File: config.mk
export PLATFORM = ihp-sg13g2
export DESIGN_NAME = pc
export DESIGN_NICKNAME = d
export VERILOG_FILES = /design/src/rtl/pc_pkg.sv /design/src/rtl/pc_next.sv /design/src/rtl/pc.sv
export SDC_FILE = /design/constraint.sdc
export NUM_CORES = 1
export LEC_CHECK = 0
export BUFFER_PORTS_ARGS = -buffer_cell sg13g2_buf_2
export CAP_MARGIN = 40
export CORE_ASPECT_RATIO = 0.8
export CORE_MARGIN = 25
export CORE_UTILIZATION = 56
export DETAILED_ROUTE_END_ITERATION = 8
export PLACE_DENSITY = 0.83
export SETUP_SLACK_MARGIN = 0.1
export SKIP_LAST_GASP = 1
export SLEW_MARGIN = 30
export SYNTH_ARGS = -nofsm -noshare
export SYNTH_HDL_FRONTEND = slang
export SYNTH_SLANG_ARGS = --single-unit
export TNS_END_PERCENT = 100
File: constraint.sdc
create_clock -name clock -period 1.85 [get_ports clock]
set_clock_uncertainty 0.05 [all_clocks]
set_input_delay 0.185 -clock clock [delete_from_list [all_inputs] [get_ports clock]]
set_output_delay 0.185 -clock clock [all_outputs]
set_load 0.005 [all_outputs]
File: src/rtl/pc_pkg.sv
// Shared widths and select encodings for the program counter.
// Build option: define PC_STALL_EN to add a stall input to pc.
package pc_pkg;

  localparam int DATA_W       = 16;
  localparam int PC_IMR_SEL_W = 1;
  localparam int PC_BR_SEL_W  = 1;

  localparam logic PC_IMR_IMM = 1'b0;
  localparam logic PC_IMR_REG = 1'b1;
  localparam logic PC_BR_SEQ  = 1'b0;
  localparam logic PC_BR_TAKE = 1'b1;

endpackage

File: src/rtl/pc_next.sv
// Combinational next-address selection: increment, PC-relative branch or absolute jump.
// Only bit 0 of each select is decoded; all arithmetic wraps modulo 2^DATA_W.
module pc_next
  import pc_pkg::*;
(
  input  logic [DATA_W-1:0]       pc_i,
  input  logic [DATA_W-1:0]       imm_i,
  input  logic [DATA_W-1:0]       rs_i,
  input  logic [PC_IMR_SEL_W-1:0] imr_sel_i,
  input  logic [PC_BR_SEL_W-1:0]  br_sel_i,
  output logic [DATA_W-1:0]       next_pc_o
);

  // Unselected operands are never read, so X on imm/rs cannot leak into the result.
  always_comb begin
    next_pc_o = pc_i + DATA_W'(1);
    if (br_sel_i[0] == PC_BR_TAKE) begin
      if (imr_sel_i[0] == PC_IMR_REG) begin
        next_pc_o = rs_i;
      end else begin
        next_pc_o = pc_i + imm_i;
      end
    end
  end

endmodule

File: src/rtl/pc.sv
// Program counter register with synchronous active-high reset.
// Build option: PC_STALL_EN adds a stall input that holds the PC and drops branches.
module pc
  import pc_pkg::*;
#(
  parameter logic [DATA_W-1:0] RESET_PC = 16'h0000
) (
  input  logic                    clock,
  input  logic                    rst,
  input  logic [DATA_W-1:0]       imm,
  input  logic [DATA_W-1:0]       rs,
  input  logic [PC_IMR_SEL_W-1:0] imr_sel,
  input  logic [PC_BR_SEL_W-1:0]  br_sel,
`ifdef PC_STALL_EN
  input  logic                    stall,
`endif
  output logic [DATA_W-1:0]       out
);

  logic [DATA_W-1:0] pc_q;
  logic [DATA_W-1:0] pc_d;
  logic [DATA_W-1:0] next_pc;

  pc_next u_pc_next (
    .pc_i      (pc_q),
    .imm_i     (imm),
    .rs_i      (rs),
    .imr_sel_i (imr_sel),
    .br_sel_i  (br_sel),
    .next_pc_o (next_pc)
  );

  always_comb begin
    pc_d = next_pc;
`ifdef PC_STALL_EN
    if (stall) begin
      pc_d = pc_q;
    end
`endif
  end

  always_ff @(posedge clock) begin
    if (rst) begin
      pc_q <= RESET_PC;
    end else begin
      pc_q <= pc_d;
    end
  end

  assign out = pc_q;

endmodule

Word-level counts from Yosys, hierarchy flattened:

Cells that the tools add are included.
Widths: inputs -> output; s select.

* add/subtract/negate cells: 2
* multiplexer cells: 2

Operator list (count)
* $mux 16: 2
* $add 16x1->16 const B: 1
* $add 16x16->16: 1

* register bits after elaboration: 16
* output and inout port bits: 16
* logic and storage cells: 5
* bits of input ports: 36

Depth between registers and ports, before layout:

Gate-level depths: netlist of the first run.

* depth after elaboration: 3
* depth in mapped cells: 10
* mapped depth without buffers: 9

Cells and area by module:

Synthesis of the first run repeated with hierarchy kept, for this count alone.

* cell total of the unflattened synthesis: 260
* area total of the unflattened synthesis: 3356.4 µm²

Modules (own cells, without submodules)
* pc_next: seq. area each 0.0 µm², instances 1, area each 2338.5 µm², cells an instance 226
* pc: seq. area each 783.8 µm², instances 1, area each 1017.9 µm², cells an instance 34

Least setup slack after synthesis of the first run:

OpenSTA, ideal clock, no wires.

* kind: register -> register
* start point: reg pc_q[0] (netlist: out[0])
* end point: reg pc_q[15] (netlist: out[15])
* library setup time: 0.122 ns
* period minus slack after synthesis: 1.553 ns
* path buffers: 1
* required time: 1.678 ns
* stages on the path, launching flop included: 11
* data arrival time: 1.380 ns
* setup slack: 0.297 ns
* cell sequence: dfrbpq_1 -> buf_8 -> and4_2 -> nand4_1 -> nor2_2 -> nand3_1 -> nor2_2 -> nand3_1 -> xnor2_1 -> o21ai_1 -> o21ai_1

* word-level cells in the longest chain between the ends: 3
* elaborated cells between the ends (all ways): 4
* those cells by class: add/sub: 2; mux: 2

Ends and longest elaborated chain
* from (decl): RTL line pc.sv:20 `logic [DATA_W-1:0] pc_q;`
* from (signal assigned): RTL line pc.sv:46 `pc_q <= pc_d;`
* $add 16x16->16: RTL line pc_next.sv:21 `next_pc_o = pc_i + imm_i;`
* $mux 16: RTL line pc_next.sv:18 `if (imr_sel_i[0] == PC_IMR_REG) begin`
* $mux 16 *: RTL line pc_next.sv:17 `if (br_sel_i[0] == PC_BR_TAKE) begin`

Mark *: on every way between the ends. The rest lies on a longest branch, timed or not.
A chain may end at the register's enable or synchronous reset.

Final worst setup path of the first run:

Ends and elaborated chain as after synthesis.

==> results of run 1 <==
cell families after synthesis:
logic type / Yosys count / synth area share (%)
buf+inv: 29 / 7.73
flops: 16 / 24.5
simple gates: 96 / 26.0
compound gates: 69 / 22.2
mux: 2 / 1.14
xor+xnor: 40 / 18.2
other cells: 1 / 0.227
cell usage in the layout, fill, tap and decap left out, drive strengths merged, types with 2 or more instances in the layout:
cell type  Yosys  routed
buf           14      75
xnor2         30      30
a21oi         30      30
nand2         27      27
nor2          25      25
o21ai         23      23
tiehi          1      16
dfrbpq        16      16
inv           15      15
nand3         11      11
a221oi        11      11
nor3          10      10
xor2          10      10
and2           5       5
a22oi          4       4
nand2b         4       4
and3           3       3
nor4           2       2
or2            2       2
mux2           2       2
and4           2       2
power breakdown:
part           internal [mW]  switching (mW)
logic                  0.137           0.155
registers              0.506          0.0321
clock network         0.0990          0.0830
repair_timing:
| item | 4_1_cts | 5_1_grt |
|---|---|---|
| setup buffers | 0 | 3 |
| hold buffers | 0 | 0 |
| setup endpoints to repair | 1 | 5 |
| pin swaps | 1 | 2 |
| gates resized for setup | 0 | 3 |
| hold endpoints to repair | 0 | 0 |
metal layers:
metal | vias up | global-route usage, % | wire length (um)
Metal5 | - | 0 | 13
Metal4 | 2 | 0 | 307
Metal3 | 64 | 10.8 | 3390
Metal2 | 858 | 16.1 | 3820
Metal1 | 1021 | - | -
final cells by class:
type	count	area, um2	share of cell area, %
Multi-Input combinational cell	207	2160	56.4
Timing Repair Buffer	70	604	15.8
Tie cell	16	116	3.04
Inverter	15	81.6	2.14
Sequential cell	16	789	20.7
Clock buffer	5	72.6	1.90
worst paths after layout:
check / end / from / cells after the start / slack (ns)
max reg2reg: out[15] / out[0] / 10 / 0.22
max: out[15] / out[0] / 10 / 0.22
min reg2reg: out[3] / out[3] / 2 / 0.39
min: out[5] / rst / 2 / 0.14
synthesized netlist by cell type (5+ instances only):
cell type / count
xnor2_1: 30
a21oi_1: 28
nand2_1: 27
o21ai_1: 23
nor2_1: 22
dfrbpq_1: 16
inv_1: 15
a221oi_1: 11
nand3_1: 11
nor3_1: 10
xor2_1: 10
buf_1: 9
and2_1: 5
through the flow:
step,instances,power [mW],instance area (um2),setup slack [ns]
floorplan,268,0.737,3300,0.297
global placement,321,0.817,3720,0.228
detailed placement,321,0.826,3720,0.109
CTS,326,1.01,3790,0.102
global route,329,1.07,3820,0.0961
finish,329,1.01,3820,0.216
==> flow_summary.json, run 1 <==
{
  "core_area_mm2": 0.00537,
  "count_of_boundary_i_o_pins": 52,
  "port-buffer-count": 51,
  "largest_reg_flops": 16,
  "grt.total_usage_pct": 6.58,
  "clk_pin_slew_worst_paths_ns": 0.04,
  "post-route-period-util_pct": 88.3,
  "fin_util_pct": 71.2,
  "tightestPinTransition_ns": 0.257,
  "critical_path_sink_type": "flop",
  "min-delay-path-class": "in2reg",
  "power_per_cell_area_mw_per_mm2": 265,
  "placement_rows": 17,
  "synth.cell_area_mm2": 0.00319,
  "cp-start-kind": "flop",
  "maxClockFrequency_mhz": 612,
  "die_height_um": 118,
  "slew_viol_final": 0,
  "initial_util_pct": 59.5,
  "post_dp_hpwl_mm": 6.13,
  "antenna_left": 0,
  "detailedRoute.firstIterationViolations": 120,
  "ys_warn_count": 1,
  "clkSinkCount": 16,
  "number_of_global_route_vias_before_repair": 1902,
  "worstPathCellList": "and4_2, nand4_1, buf_2, nor2_2, nand3_1, nor2_2, nand3_1, xnor2_1, o21ai_1, o21ai_1",
  "drt-vias-per-instance": 5.91,
  "prevailing_post_synth_register_cell": "dfrbpq_1",
  "synth_seq_area_share_pct": 24.5,
  "timing.critical_path.buf_inv": 1,
  "top_cell_family_by_delay_on_the_critical_path": "simple AND/OR/NAND/NOR gates",
  "grt_antenna_before_repair": 0,
  "final_layout_size_suffix_gt1_share_pct": 20.7,
  "worst-setup-path-type": "reg2reg",
  "netlist_instances": 253,
  "cpMaxStageDelayCell": "and4_2",
  "largest_fanout_on_the_critical_path": 5,
  "synth_largest_area_cell": "dfrbpq_1",
  "max_ir_drop_vdd_mv": 3.25,
  "grt_pass1_wl_mm": 11.8,
  "maxCapViolations": 0,
  "cts_made_buffers": 5,
  "insertion_delay_ns": 0.19,
  "synthesis.area_per_instance_um2": 12.6,
  "die_area_mm2": 0.0158,
  "chipWidth_um": 134,
  "clk_path_buf_depth": 2,
  "grt_max_degree": 9,
  "final-setup-viol-count": 0,
  "cellLeakagePower_nw": 110,
  "drt_pre_antenna_iters": 4,
  "yosys-top-cells-area": "dfrbpq_1 25%, xnor2_1 14%, a21oi_1 8.0%",
  "required_ns": 1.87,
  "grt-ovfl-total": 0,
  "root_buffer": "buf_4",
  "count_of_unique_library_cells_instantiated_by_yosys": 32,
  "num-fill-cells": 299,
  "post_drt_wl_per_cell_um": 22.9,
  "drv_fanout": 0,
  "arrival_time_at_the_worst_endpoint_ns": 1.66,
  "layout-area-overhead-vs-synth_pct": 19.6,
  "synth_top_area_share_pct": 24.5,
  "globalplace.congestion": 0.512,
  "timing_hold_violations_final": 0,
  "finalSetupTns_ns": 0,
  "slew_headroom_pct": 89.7,
  "number_of_h_tree_levels": 2,
  "tapcell.inserted": 0,
  "rsz0062_at_grt": "false",
  "drc_errors": 0,
  "antennaDiodeCount": 0,
  "worst_hold_slack_ns": 0.143,
  "yosys_register_bits": 16,
  "cts_tree": "built",
  "post_route_minimum_period_ns": 1.63,
  "critPathMaxStageDelay_ns": 0.24,
  "outcome": "complete, no violations",
  "finalNetCount": 367,
  "detailroute.via_count": 1945,
  "detail_route.wirelength_mm": 7.54
}
Note: power is estimated with default switching activity, not from simulation.
==> inputs of run 2 (changes only) <==
Settings changed: CORE_UTILIZATION 56 to 60, PLACE_DENSITY 0.83 to 0.9.
Clock period 1.85 ns to 1.9 ns, I/O delays scaled along.
==> run 2 against run 1 <==
Effect of this change: wire length increased by 0.41%; sequential cell count unchanged; final area decreased by 0.57%; register-to-register slack got worse by 0.02 ns; largest power group unchanged; final cell count decreased by 0.61%; combinational power is 2% lower; sequential share of layout area barely moved; critical path type unchanged.
==> flow_summary.json, run 2 (synthesis results as in run 1) <==
{
  "r2r_start": "out[0]",
  "detailroute.via_count": 1932,
  "insertion_delay_ns": 0.18,
  "min-delay-path-class": "in2reg",
  "critical_path_sink_type": "flop",
  "cpMaxStageDelayCell": "dfrbpq_1",
  "count_of_boundary_i_o_pins": 52,
  "antennaDiodeCount": 0,
  "final-setup-viol-count": 0,
  "port-buffer-count": 51,
  "maxCapViolations": 0,
  "swShare_pct": 27.2,
  "cts_made_buffers": 5,
  "post_drt_wl_per_cell_um": 23.1,
  "grt-ovfl-total": 0,
  "number_of_h_tree_levels": 2,
  "startpoint": "out[0]",
  "grt.total_usage_pct": 6.81,
  "detail_route.wirelength_mm": 7.57,
  "cts_tree": "built",
  "power_consumption_uw": 988,
  "comb_power_share_pct": 28.8,
  "die_area_mm2": 0.0152,
  "cell_internal_pwr_uw": 720,
  "layout_common_cells": "51 x buf_2, 30 x xnor2_1, 28 x a21oi_1, 27 x nand2_1, 23 x o21ai_1",
  "regToRegSetupSlack_ns": 0.19,
  "post-route-period-util_pct": 89.9,
  "slew_viol_final": 0,
  "top_cell_family_by_delay_on_the_critical_path": "simple AND/OR/NAND/NOR gates",
  "required_ns": 1.92,
  "critPathMaxStageDelay_ns": 0.26,
  "p_seq_share_pct": 52.8,
  "max_ir_drop_vdd_mv": 5.91,
  "largest_fanout_on_the_critical_path": 7,
  "final_layout_size_suffix_gt1_share_pct": 19.6,
  "worstPathCellList": "and4_2, nand4_1, nor2_2, nand3_1, nor2_2, nand3_1, xnor2_1, o21ai_1, o21ai_1",
  "layout_commonest_cell": "buf_2",
  "hp-start": "rst",
  "timing_hold_violations_final": 0,
  "clk_path_buf_depth": 2,
  "rsz0062_at_grt": "false",
  "core_area_mm2": 0.00491,
  "tapcell.inserted": 0,
  "clk_pin_slew_worst_paths_ns": 0.04,
  "drt_pre_antenna_iters": 4,
  "outcome": "complete, no violations",
  "post_dp_hpwl_mm": 6.11,
  "largest_reg_flops": 16,
  "placed_area_mm2": 0.00370,
  "finalNetCount": 365,
  "tightestPinTransition_ns": 0.275,
  "power_per_cell_area_mw_per_mm2": 260,
  "switching_component_of_the_power_uw": 268,
  "number_of_global_route_vias_before_repair": 1913,
  "initial_util_pct": 65.1,
  "placement_rows": 16,
  "layout-area-overhead-vs-synth_pct": 18.9,
  "post_route_minimum_period_ns": 1.71,
  "globalplace.congestion": 0.519,
  "detailedRoute.firstIterationViolations": 227,
  "maxClockFrequency_mhz": 586,
  "drv_fanout": 0,
  "clkPwrFrac_pct": 18.4,
  "grt_antenna_before_repair": 0,
  "root_buffer": "buf_4",
  "ctsHoldBuffers": 0,
  "drc_errors": 0,
  "arrival_time_at_the_worst_endpoint_ns": 1.73,
  "antenna_left": 0,
  "die_height_um": 115,
  "layout.cell_area.non_filler_mm2": 0.00380,
  "chipWidth_um": 132,
  "slew_headroom_pct": 89.0,
  "grt_pass1_wl_mm": 12.0,
  "worst-setup-path-type": "reg2reg",
  "cp-start-kind": "flop",
  "grt_max_degree": 9,
  "drt-vias-per-instance": 5.91,
  "cellLeakagePower_nw": 89.8,
  "timing.critical_path.buf_inv": 0,
  "clkSinkCount": 16,
  "finalSetupTns_ns": 0
}
-- run 2: cell count changes in the layout (fill, tap and decap cells not counted) --
| cell | change |
|---|---|
| buf_2 | -2 |
| dfrbpq_1 | +2 |
| dfrbpq_2 | -2 |
-- run 2: routing by layer --
layer	track usage, %	vias to the layer above	wire length (um)
Metal1	-	1014	-
Metal2	16.8	857	3840
Metal3	10.9	59	3420
Metal4	0.176	2	295
Metal5	0	-	16
-- run 2: worst paths after layout --
kind              to  cells after the start
max          out[15]                      9
min           out[2]                      2
max reg2reg  out[15]                      9
min reg2reg   out[1]                      2
-- run 2: metrics by stage --
step / cells / setup slack [ns] / utilization, % / hold WS, ns
global route: 327 / 0.102 / 77.4 / 0.134
detailed placement: 319 / 0.130 / 75.4 / 0.321
global placement: 319 / 0.178 / 75.4 / 0.324
finish: 327 / 0.193 / 77.4 / 0.137
CTS: 324 / 0.116 / 76.9 / 0.125
floorplan: 268 / 0.347 / - / 0.295
-- run 2: layout make-up --
cell class,count,area (um2)
fill,236,1110
timing repair buffer,68,586
tie,16,116
sequential,16,786
inverter,15,81.6
multi-input combinational,207,2160
clock buffer,5,72.6
-- run 2: power groups by stage --
| stage | combinational, mW | clock [mW] | sequential (mW) |
|---|---|---|---|
| global placement | 0.271 | 0 | 0.524 |
| detailed placement | 0.277 | 0 | 0.526 |
| CTS | 0.280 | 0.184 | 0.521 |
| finish | 0.284 | 0.182 | 0.522 |
| global route | 0.315 | 0.196 | 0.526 |
| floorplan | 0.201 | 0 | 0.516 |
-- run 2: repair_timing --
action	CTS	global route
gates resized for setup	0	1
endpoints found under the setup margin	0	6
hold endpoints to repair	0	0
setup buffers	0	3
